File: src/rtl/dm_pkg.sv
// dm_pkg: shared definitions for the data-memory read-modify-write controller.
//   state_t  - controller FSM states
//   BE_FULL  - byte-enable pattern for a full-word store
//   BE_NONE  - byte-enable pattern for an empty store (no lanes written)
package dm_pkg;

  typedef enum logic [1:0] {
    IDLE    = 2'd0,
    RD_WAIT = 2'd1,
    RMW_RD  = 2'd2,
    RMW_WR  = 2'd3
  } state_t;

  localparam logic [3:0] BE_FULL = 4'b1111;
  localparam logic [3:0] BE_NONE = 4'b0000;

endpackage

File: src/rtl/dm_rmw_ctrl_byte_merge.sv
// byte_merge: purely combinational byte-lane merge.
//   old_word in  32  word read back from RAM
//   new_word in  32  lane-aligned store data
//   be       in  4   byte enables; bit i selects new_word lane i
//   merged   out 32  lane i = be[i] ? new_word lane i : old_word lane i
module byte_merge (
  input  logic [31:0] old_word,
  input  logic [31:0] new_word,
  input  logic [3:0]  be,
  output logic [31:0] merged
);

  for (genvar gi = 0; gi < 4; gi++) begin : g_lane
    assign merged[8*gi +: 8] = be[gi] ? new_word[8*gi +: 8] : old_word[8*gi +: 8];
  end

endmodule

File: src/rtl/dm_rmw_ctrl.sv
// dm_rmw_ctrl: MEM-stage data-memory controller for a word-wide synchronous
// RAM without byte write enables. Full-word stores write directly, loads take
// one synchronous read, sub-word stores run read-modify-write with a stall.
//   clk, reset           clock; synchronous active-high reset
//   cpu_req/we/be/addr/wdata  pipeline access request (byte address, lane-aligned data)
//   cpu_rdata            load data, valid only with cpu_done on a load
//   cpu_stall, cpu_done  pipeline freeze / access completion
//   ram_addr/we/wdata    word-wide RAM write/read port
//   ram_rdata            RAM read data, one cycle after ram_addr
module dm_rmw_ctrl
  import dm_pkg::*;
#(
  parameter int ADDR_W = 10
) (
  input  logic              clk,
  input  logic              reset,
  input  logic              cpu_req,
  input  logic              cpu_we,
  input  logic [3:0]        cpu_be,
  input  logic [31:0]       cpu_addr,
  input  logic [31:0]       cpu_wdata,
  output logic [31:0]       cpu_rdata,
  output logic              cpu_stall,
  output logic              cpu_done,
  output logic [ADDR_W-1:0] ram_addr,
  output logic              ram_we,
  output logic [31:0]       ram_wdata,
  input  logic [31:0]       ram_rdata
);

  state_t            state_reg, state_next;
  logic [ADDR_W-1:0] addr_reg;
  logic [3:0]        be_reg;
  logic [31:0]       wdata_reg;
  logic [31:0]       merged_reg, merged_next;
  logic [31:0]       merge_out;
  logic              accept;

  // Byte-offset bits and bits above the RAM index carry no meaning here.
  logic unused_addr_bits;
  assign unused_addr_bits = ^{cpu_addr[31:ADDR_W+2], cpu_addr[1:0]};

  byte_merge u_merge (
    .old_word (ram_rdata),
    .new_word (wdata_reg),
    .be       (be_reg),
    .merged   (merge_out)
  );

  always_ff @(posedge clk) begin
    if (reset) begin
      state_reg  <= IDLE;
      addr_reg   <= '0;
      be_reg     <= '0;
      wdata_reg  <= '0;
      merged_reg <= '0;
    end else begin
      state_reg  <= state_next;
      merged_reg <= merged_next;
      if (accept) begin
        addr_reg  <= cpu_addr[ADDR_W+1:2];
        be_reg    <= cpu_be;
        wdata_reg <= cpu_wdata;
      end
    end
  end

  always_comb begin
    state_next  = state_reg;
    merged_next = merged_reg;
    accept      = 1'b0;
    ram_addr    = addr_reg;
    ram_we      = 1'b0;
    ram_wdata   = '0;
    cpu_stall   = 1'b0;
    cpu_done    = 1'b0;
    cpu_rdata   = '0;

    case (state_reg)
      IDLE: begin
        // RAM address comes straight from the pipeline so the read issued
        // here returns data in the following state.
        ram_addr = cpu_addr[ADDR_W+1:2];
        if (cpu_req) begin
          accept = 1'b1;
          if (cpu_we) begin
            if (cpu_be == BE_FULL) begin
              ram_we    = 1'b1;
              ram_wdata = cpu_wdata;
              cpu_done  = 1'b1;
            end else if (cpu_be == BE_NONE) begin
              cpu_done = 1'b1;
            end else begin
              cpu_stall  = 1'b1;
              state_next = RMW_RD;
            end
          end else begin
            cpu_stall  = 1'b1;
            state_next = RD_WAIT;
          end
        end
      end
      RD_WAIT: begin
        cpu_rdata  = ram_rdata;
        cpu_done   = 1'b1;
        state_next = IDLE;
      end
      RMW_RD: begin
        merged_next = merge_out;
        cpu_stall   = 1'b1;
        state_next  = RMW_WR;
      end
      RMW_WR: begin
        ram_we     = 1'b1;
        ram_wdata  = merged_reg;
        cpu_done   = 1'b1;
        state_next = IDLE;
      end
      default: state_next = IDLE;
    endcase

    // Reset forces every output quiet in the same cycle, which also
    // suppresses a pending RMW_WR write.
    if (reset) begin
      ram_addr  = '0;
      ram_we    = 1'b0;
      ram_wdata = '0;
      cpu_stall = 1'b0;
      cpu_done  = 1'b0;
      cpu_rdata = '0;
    end
  end

endmodule

File: config.mk
export PLATFORM = ihp-sg13g2
export DESIGN_NAME = dm_rmw_ctrl
export DESIGN_NICKNAME = d
export VERILOG_FILES = /design/src/rtl/dm_pkg.sv /design/src/rtl/dm_rmw_ctrl_byte_merge.sv /design/src/rtl/dm_rmw_ctrl.sv
export SDC_FILE = /design/constraint.sdc
export NUM_CORES = 1
export LEC_CHECK = 0
export ABC_AREA = 1
export BUFFER_PORTS_ARGS = -buffer_cell sg13g2_buf_2
export CORE_ASPECT_RATIO = 1.4
export CORE_MARGIN = 25
export CORE_UTILIZATION = 33
export CTS_CLUSTER_SIZE = 6
export DETAILED_ROUTE_END_ITERATION = 12
export GPL_TIMING_DRIVEN = 0
export SLEW_MARGIN = 5
export SYNTH_ARGS = -nofsm -noshare
export SYNTH_HDL_FRONTEND = slang
export SYNTH_SLANG_ARGS = --single-unit
File: constraint.sdc
create_clock -name clk -period 0.9 [get_ports clk]
set_input_delay 0.09 -clock clk [delete_from_list [all_inputs] [get_ports clk]]
set_output_delay 0.09 -clock clk [all_outputs]
set_load 0.005 [all_outputs]
**After elaboration in Yosys (flattened, before gate mapping)**

Index checks and enable logic that the tools add are counted.

- Flip-flop bits (word level): 80
- Latch bits: 0
- Bits in writable memories: 0
- Bits in read-only memories: 0
- Input port bits: 104
- Output and inout bits: 77
- Word-level logic and storage cells: 53
- Memories: 0

- Add/subtract/negate cells: 0
- $mul: 0
- Div/mod/pow operators: 0
- $lt $le $gt $ge: 0
- Equal/unequal tests: 7
- Shifts and indexed selects: 0
- Mux-type cells: 37
- Bitwise operators: 0
- Reductions and logical operators: 4

Operators by type and width:

| kind | number |
|---|---|
| $mux W32 | 6 |
| $pmux W32 S2 | 1 |
| $mux W8 | 4 |
| $mux W10 | 2 |
| $mux W1 | 16 |
| $mux W2 | 4 |
| $ne A3 B3 Y1 const B | 2 |
| $pmux W1 S2 | 3 |
| $pmux W2 S3 | 1 |
| $eq A2 B2 Y1 const B | 2 |
| $eq A4 B4 Y1 const B | 1 |
| $logic_not A4 Y1 | 1 |
| $reduce_and A3 Y1 | 1 |
| $eq A2 B1 Y1 const B | 1 |
| $logic_not A2 Y1 | 1 |
| $ne A2 B2 Y1 const B | 1 |
| $reduce_or A2 Y1 | 1 |

**Longest topological paths before layout**

Gate-level depths: netlist of the first run.

- Word-level depth: 7
- Depth in mapped cells: 7
- Depth with buffers taken out: 6

**Cells and area by module**

From an unflattened synthesis of the first run, not the netlist that was laid out.

- Cell total of the unflattened synthesis: 647
- Area, all modules: 9033.9 sq um

By module, submodules not included:

| module | times used | cells an instance | area an instance (sq um) | sequential area each (sq um) |
|---|---|---|---|---|
| dm_rmw_ctrl | 1 | 543 | 7785.6 | 3919.1 |
| byte_merge | 1 | 104 | 1248.3 | 0.0 |

**Worst setup path before layout of the first run**

OpenSTA, ideal clock, no wires.

- Kind: reg-to-output
- From: register state_reg[0]
- To: output port ram_wdata[22]
- Arrival time: 710 ps
- Required time: 810 ps
- Setup slack: 100 ps
- Cell stages (with the launch flop): 7
- Buffers on the path: 1
- Cells stage by stage: dfrbpq_1 nor2_2 nand2_2 inv_2 buf_4 nand3_1 a21oi_2

- Word-level cells in the longest chain between the ends: 3
- Elaborated cells on any way between the ends: 4
- Classes of those cells: eq/ne (1); mux (2); reduce/logical (1)

RTL lines:

| element | RTL line | RTL |
|---|---|---|
| start: declaration | dm_rmw_ctrl.sv:31 | `state_t state_reg, state_next;` |
| start signal: assignment | dm_rmw_ctrl.sv:58 | `state_reg <= state_next;` |
| $eq A2 B2 Y1 or $logic_not A2 Y1 (tied branches) | dm_rmw_ctrl.sv:79 | `case (state_reg)` |
| $pmux W32 S2 * | dm_rmw_ctrl.sv:79 |  |
| $mux W32 * | dm_rmw_ctrl.sv:124 | `if (reset) begin` |
| end: declaration | dm_rmw_ctrl.sv:27 | `output logic [31:0] ram_wdata,` |

Every way passes the cells marked *; elsewhere a longest branch is shown, timed or not.

**Final worst setup path of the first run**

- From: register state_reg[1]
- To: output port ram_wdata[4]

The elaborated chain is that of the path after synthesis.

==> results.md, run 1 <==
- Status: complete, but fails checks
- Violated checks: max-fanout violations, negative setup slack
- Crit-path cells: nor2_2 > nand2_2 > inv_4 > buf_8 > buf_16 > nand3_1 > a21oi_2 > buf_2
- Inserted Diodes: 0
- H-Tree Level Count: 4
- DR pass1 iterations: 5
- Critical path peak fanout: 8
- Drt wl/cell: 28.7 um
- Global-route wire length before repair: 39.5 mm
- Synth Instances: 611
- Pwr/cell area: 813 nW/um2
- GRT Util Overall: 0.0816
- Seq/Total Area, Yosys: 0.462
- Clock transition at path regs: 0.03 ns
- Clock buffer count from CTS: 17
- CP Class: flop to output port
- Avg Inst Size Synth: 13.9 um2
- Max Freq: 751 MHz
- Register area: 3920 um2
- Top delay family on crit path: buffers and inverters
- Port Buf Inserts: 157
- Fin util: 0.541
- Leakage power: 0.822 uW
- Vias: 5,181
- Well Taps: 0
- Buffer and inverter count on the worst path: 4
- Final wirelength: 27.4 mm
- Worst-skew pair later-pin latency: 0.30 ns
- Period utilization: 1.48
- Initial antenna violation count: 0
- CP arrival: 1.24 ns
- Worst path slowest cell: dfrbpq_2
- Detail Placement HPWL: 21.6 mm
- Post-synthesis cell type count: 20
- Layout area overhead: 59.3%
- Die Footprint: 44,500 um2
- CP max stage delay: 0.21 ns
- Gpl congestion: 0.543
- Core area: 25,000 um2
- Clk root buf: buf_8
- Max VDD drop: 79.4 mV
- Metal4 wire length: 1.34 mm
- Final hold violation count: 0
- Setup TNS: -38.24 ns
- Site Rows: 49
- Slew HR: 0.885
- Final net count: 1,061
- DR iter-0 viols: 372
- Maxcap violations: 0
- Chip width: 186 um
- Final setup viols: 153
- Wl on Metal2: 15.1 mm
- Hold Crit Class: input pin to flop
- Required @ worst endpoint: 0.81 ns
- Max Slew Vio Count: 0
- Worst clock skew: 0.00831 ns
- Io pins: 181
- Footprint of the multi-input gates: 3700 um2
- Pin count of the biggest net entering global routing: 17
- Vias per cell: 5.43
- Setup WS post-layout: -0.432 ns
- DP Cell Count: 899
- Share of cells above drive strength 1: 0.359
- Max-fanout violation count: 1
- RSZ-0062 raised after global routing: true
- Initial Util: 0.340
- Remaining global-route overflow: 0
- Worst-margin pin slew: 0.289 ns
- CTS tree: built
- Syn Std Cell Area: 8480 um2
- DRC: 0
- Number of global-route vias before repair: 5,333
- Synth warn: 1
- Routed Metal3 length: 10.9 mm
- Final ANT Viol Nets: 0
- Crit. End Element: output port
- Die H: 240 um
- Flops & latches, synth: 80
- Bufs on Longest Clock Path: 2
- Clock sink count: 80
- Post-route non-filler standard cell count: 955
- CP Launch Type: flop
- Fillers: 1,456
- Tmin final: 1.33 ns
[cells by family after synthesis]
group	after synthesis	synth area share
AOI/OAI and AO/OA	215	0.255
and+or+nand+nor	178	0.163
DFF	80	0.462
other	1	0.000856
buffers and inverters	137	0.119
[through the flow]
stage	hold WS, ns	power [uW]	setup WS (ns)	instance area (um2)
after floorplan	0.218	5910	0.100	9060
after global placement	0.279	6370	-0.285	10500
after detailed placement	0.283	6480	-0.516	10900
after CTS	0.0000930	10900	-0.418	13200
after global routing	0.000784	11400	-0.521	13500
final	0.00991	11000	-0.432	13500
[what timing repair did]
item                       in CTS  in global routing
pin swaps                      43                 17
setup endpoints to repair     155                155
hold endpoints to repair        7                  3
setup buffers                  28                  8
gates resized for setup       169                 31
hold buffers                    7                  3
[cells in the final DEF, fill, tap and decap left out]
master and instances:
inv_4 3, a21oi_1 72, o21ai_1 58, nand2_2 6, buf_2 186, nand3_1 35, dlygate4sd3_1 10, nor2_1 64
a22oi_1 32, inv_2 2, inv_8 1, buf_8 34, nor3_2 1, dfrbpq_2 2, nor2_2 5, tiehi 80
buf_1 34, nor2b_1 1, a21oi_2 53, dfrbpq_1 78, nand2_1 66, buf_16 38, buf_4 12, inv_1 82
[final timing paths]
kind	cells past startpoint	to	startpoint	slack, ns
setup reg to reg	10	wdata_reg[1]	state_reg[1]	-0.24
hold reg to reg	2	addr_reg[8]	addr_reg[8]	0.29
setup / recovery	8	ram_wdata[4]	state_reg[1]	-0.43
hold / removal	3	wdata_reg[30]	cpu_wdata[30]	0.01
[metal layers]
metal   share of wire  up-vias  GRT usage
Metal2           0.55     2355      0.211
Metal4          0.049        2    0.00715
Metal1              -     2690          -
Metal3           0.40      134      0.118
Metal5        0.00018        -          0
[cell type report]
class,count,area share
Sequential cell,80,0.290
Multi-Input combinational cell,393,0.274
Timing Repair Buffer,250,0.240
Buffer,47,0.0595
Clock buffer,17,0.0554
Tie cell,80,0.0430
Inverter,88,0.0379
[power breakdown]
| part | switching, uW | total, uW | internal (uW) |
|---|---|---|---|
| Sequential | 61.7 | 5240 | 5180 |
| Combinational | 922 | 1920 | 1000 |
| Clock | 1160 | 3820 | 2660 |
[worst reg2reg max path, stage delays in order, from the launching register on]
cell      delay (ns)
dfrbpq_2        0.21
nor2_2          0.09
nand2_2         0.08
buf_1           0.10
buf_8           0.09
buf_16          0.08
buf_16          0.08
buf_16          0.07
buf_16          0.07
o21ai_1         0.09
a21oi_1         0.06
[cell usage after synthesis]
cell | instances | area, um2
a21oi_1 | 96 | 871
inv_1 | 85 | 463
dfrbpq_1 | 80 | 3920
nand2_1 | 69 | 501
nor2_1 | 68 | 494
o21ai_1 | 58 | 526
nand3_1 | 35 | 318
a22oi_1 | 32 | 347
a21oi_2 | 29 | 421
buf_1 | 19 | 138
buf_2 | 16 | 145
buf_4 | 11 | 160
buf_8 | 3 | 70.8
nand2_2 | 3 | 32.7
inv_2 | 2 | 14.5
inv_8 | 1 | 18.1
nor2_2 | 1 | 10.9
nor2b_1 | 1 | 9.07
nor3_2 | 1 | 16.3
tiehi | 1 | 7.26
Power figures use the tool's default switching activity.
==> run 2: changes to the inputs <==
==> constraint.sdc (replaced) <==
create_clock -name clk -period 1.35 [get_ports clk]
set_input_delay 0.135 -clock clk [delete_from_list [all_inputs] [get_ports clk]]
set_output_delay 0.135 -clock clk [all_outputs]
set_load 0.005 [all_outputs]
==> run 2 against run 1 <==
  * The run ends with max-fanout violations unresolved
  * Via count shrank 2.8%
  * Die area stayed put
  * Sequential cell count is the same
  * Total power is 36% lower
  * Setup slack gained 0.44 ns
==> results.md, run 2 (same netlist as run 1, synthesis figures left out) <==
- Max-fanout violation count: 1 (unchanged)
- Well Taps: 0 (unchanged)
- Clock sink count: 80 (unchanged)
- Bufs on Longest Clock Path: 2 (unchanged)
- Final ANT Viol Nets: 0 (unchanged)
- Drt wl/cell: 28.0 um (-2.4%)
- Remaining global-route overflow: 0 (unchanged)
- Number of global-route vias before repair: 5,161 (-3.2%)
- Share of cells above drive strength 1: 0.323 (-0.0358)
- Port Buf Inserts: 157 (unchanged)
- Most frequent cells in the layout: buf_2 (183), a21oi_1 (93), inv_1 (82)
- Initial Util: 0.340 (unchanged)
- GRT Util Overall: 0.0787 (-0.00289)
- Site Rows: 49 (unchanged)
- Hold WS: 0.0428 ns (+0.0329 ns)
- Detail Placement HPWL: 21.6 mm (unchanged)
- Maxcap violations: 0 (unchanged)
- CTS tree: built
- Chip width: 186 um (unchanged)
- Fillers: 1,567 (+7.6%)
- Required @ worst endpoint: 1.22 ns (+0.41 ns)
- Max VDD drop: 52.7 mV (-34%)
- DR iter-0 viols: 351 (-5.6%)
- Slew HR: 0.888 (+0.00304)
- Clock buffer count from CTS: 17 (unchanged)
- DR pass1 iterations: 4 (-1)
- Core area: 25,000 um2 (unchanged)
- Worst clock skew: 0.00862 ns (+0.000310 ns)
- Die Footprint: 44,500 um2 (unchanged)
- Io pins: 181 (unchanged)
- Worst-skew pair later-pin latency: 0.30 ns (about the same)
- Final setup viols: 0 (-100%)
- Hold Crit Class: input pin to flop
- Pwr/cell area: 565 nW/um2 (-31%)
- Most common cell after layout, fill and taps aside: buf_2
- Critical path peak fanout: 8 (unchanged)
- CP Class: flop to output port
- CP arrival: 1.21 ns (-0.03 ns)
- Final wirelength: 26.2 mm (-4.2%)
- Pin count of the biggest net entering global routing: 17 (unchanged)
- Vias per cell: 5.37 (-0.97%)
- Period utilization: 0.996
- Fin util: 0.495 (-0.0456)
- Clk root buf: buf_8
- Layout area overhead: 45.9%
- CP Launch Type: flop
- Status: complete, but fails checks
- H-Tree Level Count: 4 (unchanged)
- Die H: 240 um (unchanged)
- Initial antenna violation count: 0 (unchanged)
- Vias: 5,034 (-2.8%)
- Violated checks: max-fanout violations
- Global-route wire length before repair: 37.9 mm (-4.1%)
- Max Freq: 744 MHz
- Tmin final: 1.34 ns
- Gpl congestion: 0.543 (unchanged)
- Final net count: 1,043 (-1.7%)
- Max Slew Vio Count: 0 (unchanged)
- RSZ-0062 raised after global routing: true
- Clock transition at path regs: 0.03 ns (about the same)
- Crit. End Element: output port
- Inserted Diodes: 0 (unchanged)
- DRC: 0 (unchanged)
- Leakage power: 0.855 uW (+4.0%)
- Final hold violation count: 0 (unchanged)
- Worst-margin pin slew: 0.281 ns (-0.00764 ns)
[run 2: cell count changes in the layout (fill, tap and decap cells not counted), moves of 3 or more]
| cell | change |
|---|---|
| buf_2 | -3 |
| buf_8 | -11 |
| buf_1 | +26 |
| nor2_1 | -14 |
| buf_4 | -3 |
| dlygate4sd3_1 | -10 |
| a21oi_1 | +21 |
| buf_16 | -17 |
| nor2_2 | +14 |
| a21oi_2 | -21 |
[run 2: where the power goes]
part	switching [uW]	internal [uW]
Combinational	548	409
Clock	770	1770
Sequential	39.0	3450
[run 2: final cells by class]
cell class	instances	area [um2]	area share
tie	80	581	0.0469
multi-input combinational	393	3640	0.294
inverter	88	508	0.0410
sequential	80	3920	0.317
buffer	48	644	0.0520
timing repair buffer	231	2330	0.188
clock buffer	17	749	0.0605
[run 2: what timing repair did]
action,4_1_cts,5_1_grt
hold buffers,0,0
setup buffers,9,13
pin swaps,7,29
resized for setup,33,69
setup endpoints to repair,70,78
[run 2: metrics by stage]
step                      setup TNS (ns)  setup slack, ns  area (um2)  cells  total power, uW
after floorplan                        0            0.505        9060    690             3940
after global placement                 0           0.0754       10500    847             4250
after detailed placement           -2.45           -0.156       10900    899             4320
after CTS                        -0.0182          -0.0132       11800    924             6920
after global routing              -0.703          -0.0841       12400    937             7240
final                                  0          0.00576       12400    937             6990
[run 2: path summary, 6_finish.rpt]
path	from	end	slack, ns	depth (start not counted)
hold / removal	cpu_wdata[29]	wdata_reg[29]	0.04	3
hold reg to reg	wdata_reg[19]	wdata_reg[19]	0.29	2
setup reg to reg	state_reg[1]	be_reg[2]	0.10	10
setup / recovery	state_reg[1]	ram_wdata[4]	0.006	8
[run 2: metal layers]
metal,routed length (um),vias to the layer above,track usage,part of all wire
Metal1,-,2653,-,-
Metal4,904,0,0.00477,0.034
Metal2,14700,2272,0.204,0.56
Metal3,10600,109,0.115,0.41
Metal5,0,-,0,0
[run 2: critical path, stage by stage (launching register included)]
cell	delay, ns
dfrbpq_2	0.20
nor2_2	0.08
nand2_2	0.08
inv_4	0.07
buf_8	0.09
buf_16	0.07
nand3_1	0.14
a21oi_2	0.10
buf_2	0.09
==> run 3: changes to the inputs <==
--- a/config.mk
+++ b/config.mk
@@ -13,6 +13,7 @@
 export CTS_CLUSTER_SIZE = 6
 export DETAILED_ROUTE_END_ITERATION = 12
 export GPL_TIMING_DRIVEN = 0
+export PLACE_DENSITY = 0.54
 export SLEW_MARGIN = 5
 export SYNTH_ARGS = -nofsm -noshare
 export SYNTH_HDL_FRONTEND = slang
==> run 3 against run 2 <==
  * The run ends with max-fanout violations, negative setup slack unresolved
  * Largest power group unchanged
  * Non-clock buffer count did not move
  * Sequential cell count did not move
  * Global-route usage rose by 0.29 points
  * Critical endpoint is now ram_wdata[23]
  * Final area fell by 1.7%
  * Largest cell class unchanged
  * Critical path type unchanged
  * Combinational power fell by 2%
  * Clock-buffer cell count did not move
  * Hold slack improved by 0.011 ns
  * Die area did not move
  * First-iteration DRC count fell by 10%
  * Final cell count did not move
==> results.md, run 3 (same netlist as run 1, synthesis figures left out) <==
- Max Freq: 737 MHz (-0.91%)
- Clock transition at path regs: 0.03 ns (about the same)
- Worst-skew pair later-pin latency: 0.30 ns (about the same)
- Final net count: 1,043 (unchanged)
- Net Sw Frac: 0.194 (about the same)
- DRC: 0 (unchanged)
- RSZ-0062 raised after global routing: true
- Status: complete, but fails checks
- CP max stage delay: 0.20 ns (about the same)
- Leakage power: 0.866 uW (+1.4%)
- Initial Util: 0.340 (unchanged)
- Site Rows: 49 (unchanged)
- Hold_buf cts: 0 (unchanged)
- CP Class: flop to output port
- Worst clock skew: 0.0113 ns (+0.00268 ns)
- Critical path peak fanout: 8 (unchanged)
- Maxcap violations: 0 (unchanged)
- Vias per cell: 5.35 (-0.34%)
- Routed Metal3 length: 11.3 mm (+6.1%)
- Setup TNS: -0.00652 ns (-0.00652 ns)
- Port Buf Inserts: 157 (unchanged)
- Number of global-route vias before repair: 5,259 (+1.9%)
- Well Taps: 0 (unchanged)
- Clk root buf: buf_8
- Chip width: 186 um (unchanged)
- Period utilization: 1.00 (+0.00910)
- Max-fanout violation count: 1 (unchanged)
- Tmin final: 1.36 ns (+0.0123 ns)
- Required @ worst endpoint: 1.22 ns (about the same)
- Most common cell after layout, fill and taps aside: buf_2
- Inserted Diodes: 0 (unchanged)
- Final setup viols: 1 (+1)
- Vias: 5,017 (-0.34%)
- Core area: 25,000 um2 (unchanged)
- Hold Crit Class: input pin to flop
- H-Tree Level Count: 4 (unchanged)
- Pin count of the biggest net entering global routing: 17 (unchanged)
- Most frequent cells in the layout: buf_2 (182), a21oi_1 (94), inv_1 (83)
- Final ANT Viol Nets: 0 (unchanged)
- Cell-internal power: 5610 uW (-0.29%)
- Slew HR: 0.881 (-0.00669)
- Share of cells above drive strength 1: 0.299 (-0.0245)
- Max VDD drop: 16.6 mV (-69%)
- Power share of the sequential group: 0.501 (+0.002)
- Clock sink count: 80 (unchanged)
- Die Footprint: 44,500 um2 (unchanged)
- Clock buffer count from CTS: 17 (unchanged)
- Wl on Metal2: 14.7 mm (+0.10%)
- Violated checks: max-fanout violations, negative setup slack
- Hold WS: 0.0538 ns (+0.0110 ns)
- Clk pwr share: 0.364 (about the same)
- GRT Util Overall: 0.0816 (+0.00294)
- DR pass1 iterations: 4 (unchanged)
- Footprint of the multi-input gates: 3570 um2 (-1.9%)
- Gpl congestion: 0.574 (+5.7%)
- Comb power frac: 0.135 (-0.002)
- CP arrival: 1.22 ns (about the same)
- Drt wl/cell: 28.8 um (+3.0%)
- CP Launch Type: flop
- Initial antenna violation count: 0 (unchanged)
- Final wirelength: 27.0 mm (+3.0%)
- NetSw: 1350 uW (-0.23%)
- CTS tree: built
- Global-route wire length before repair: 39.3 mm (+3.8%)
- Setup WS post-layout: -0.00652 ns (-0.0123 ns)
- DP Cell Count: 899 (unchanged)
- Crit. End Element: output port
- Detail Placement HPWL: 22.3 mm (+3.2%)
- Post-route non-filler standard cell count: 937 (unchanged)
- Fillers: 1,563 (-0.26%)
- Die H: 240 um (unchanged)
- Final hold violation count: 0 (unchanged)
- Crit-path cells: nor2_2 > nand2_2 > inv_4 > buf_8 > buf_16 > nand3_1 > a21oi_2 > buf_2
- Layout area overhead: 43.4%
- Worst path slowest cell: dfrbpq_2
- Worst-margin pin slew: 0.298 ns (+0.0168 ns)
- Max Slew Vio Count: 0 (unchanged)
- DR iter-0 viols: 315 (-10%)
- Bufs on Longest Clock Path: 2 (unchanged)
- Register area: 3920 um2 (unchanged)
- Pwr/cell area: 573 nW/um2 (+1.5%)
- Metal4 wire length: 1.02 mm (+13%)
- Io pins: 181 (unchanged)
- Remaining global-route overflow: 0 (unchanged)
run 3: cell types whose count changed in the layout (fill, tap and decap cells not counted), moves of 2 or more:
cell / delta
nand2_1: +2
buf_4: +7
nor2_1: +16
buf_16: -2
nand2_2: -2
buf_8: -7
nor2_2: -16
buf_1: +3
run 3: cell type report:
class | instances | area share
Buffer | 48 | 0.0480
Timing Repair Buffer | 231 | 0.185
Tie cell | 80 | 0.0477
Multi-Input combinational cell | 393 | 0.294
Clock buffer | 17 | 0.0616
Sequential cell | 80 | 0.323
Inverter | 88 | 0.0416
run 3: worst max-delay path, delay by kind of cell (launching register included):
kind,cells,cell delay [ns]
flip-flops,1,0.20
buffers and inverters,4,0.35
AO/OA/AOI/OAI,1,0.10
AND/OR/NAND/NOR,3,0.28
run 3: timing repair:
| action | 4_1_cts | 5_1_grt |
|---|---|---|
| endpoints found under the setup margin | 71 | 100 |
| setup buffers | 13 | 11 |
| gates resized for setup | 36 | 35 |
| pin swaps | 7 | 19 |
run 3: per-stage QoR:
step                cell area (um2)  utilization  setup slack [ns]  total power (uW)
global route                  12200        0.487           -0.0856              7210
global placement              10500        0.419             0.134              4250
floorplan                      9060            -             0.505              3940
detailed placement            10900        0.435           -0.0933              4330
finish                        12200        0.487          -0.00652              6970
CTS                           11900        0.476          -0.00439              6950
run 3: layer usage:
layer	share of wire	up-vias	GRT usage
Metal1	-	2653	-
Metal2	0.54	2254	0.213
Metal3	0.42	110	0.121
Metal4	0.038	0	0.00159
Metal5	0	-	0
run 3: final timing paths:
| kind | start | endpoint | slack (ns) | depth (start not counted) |
|---|---|---|---|---|
| max | state_reg[1] | ram_wdata[23] | -0.007 | 8 |
| min | cpu_wdata[3] | wdata_reg[3] | 0.05 | 3 |
| max reg2reg | state_reg[0] | be_reg[2] | 0.07 | 8 |
| min reg2reg | wdata_reg[25] | wdata_reg[25] | 0.29 | 2 |
run 3: power by group through the flow:
stage               Clock [uW]  Sequential, uW  Combinational (uW)
finish                    2540            3490                 938
global route              2670            3500                1040
CTS                       2590            3490                 871
detailed placement           0            3520                 811
global placement             0            3510                 736
floorplan                    0            3500                 432
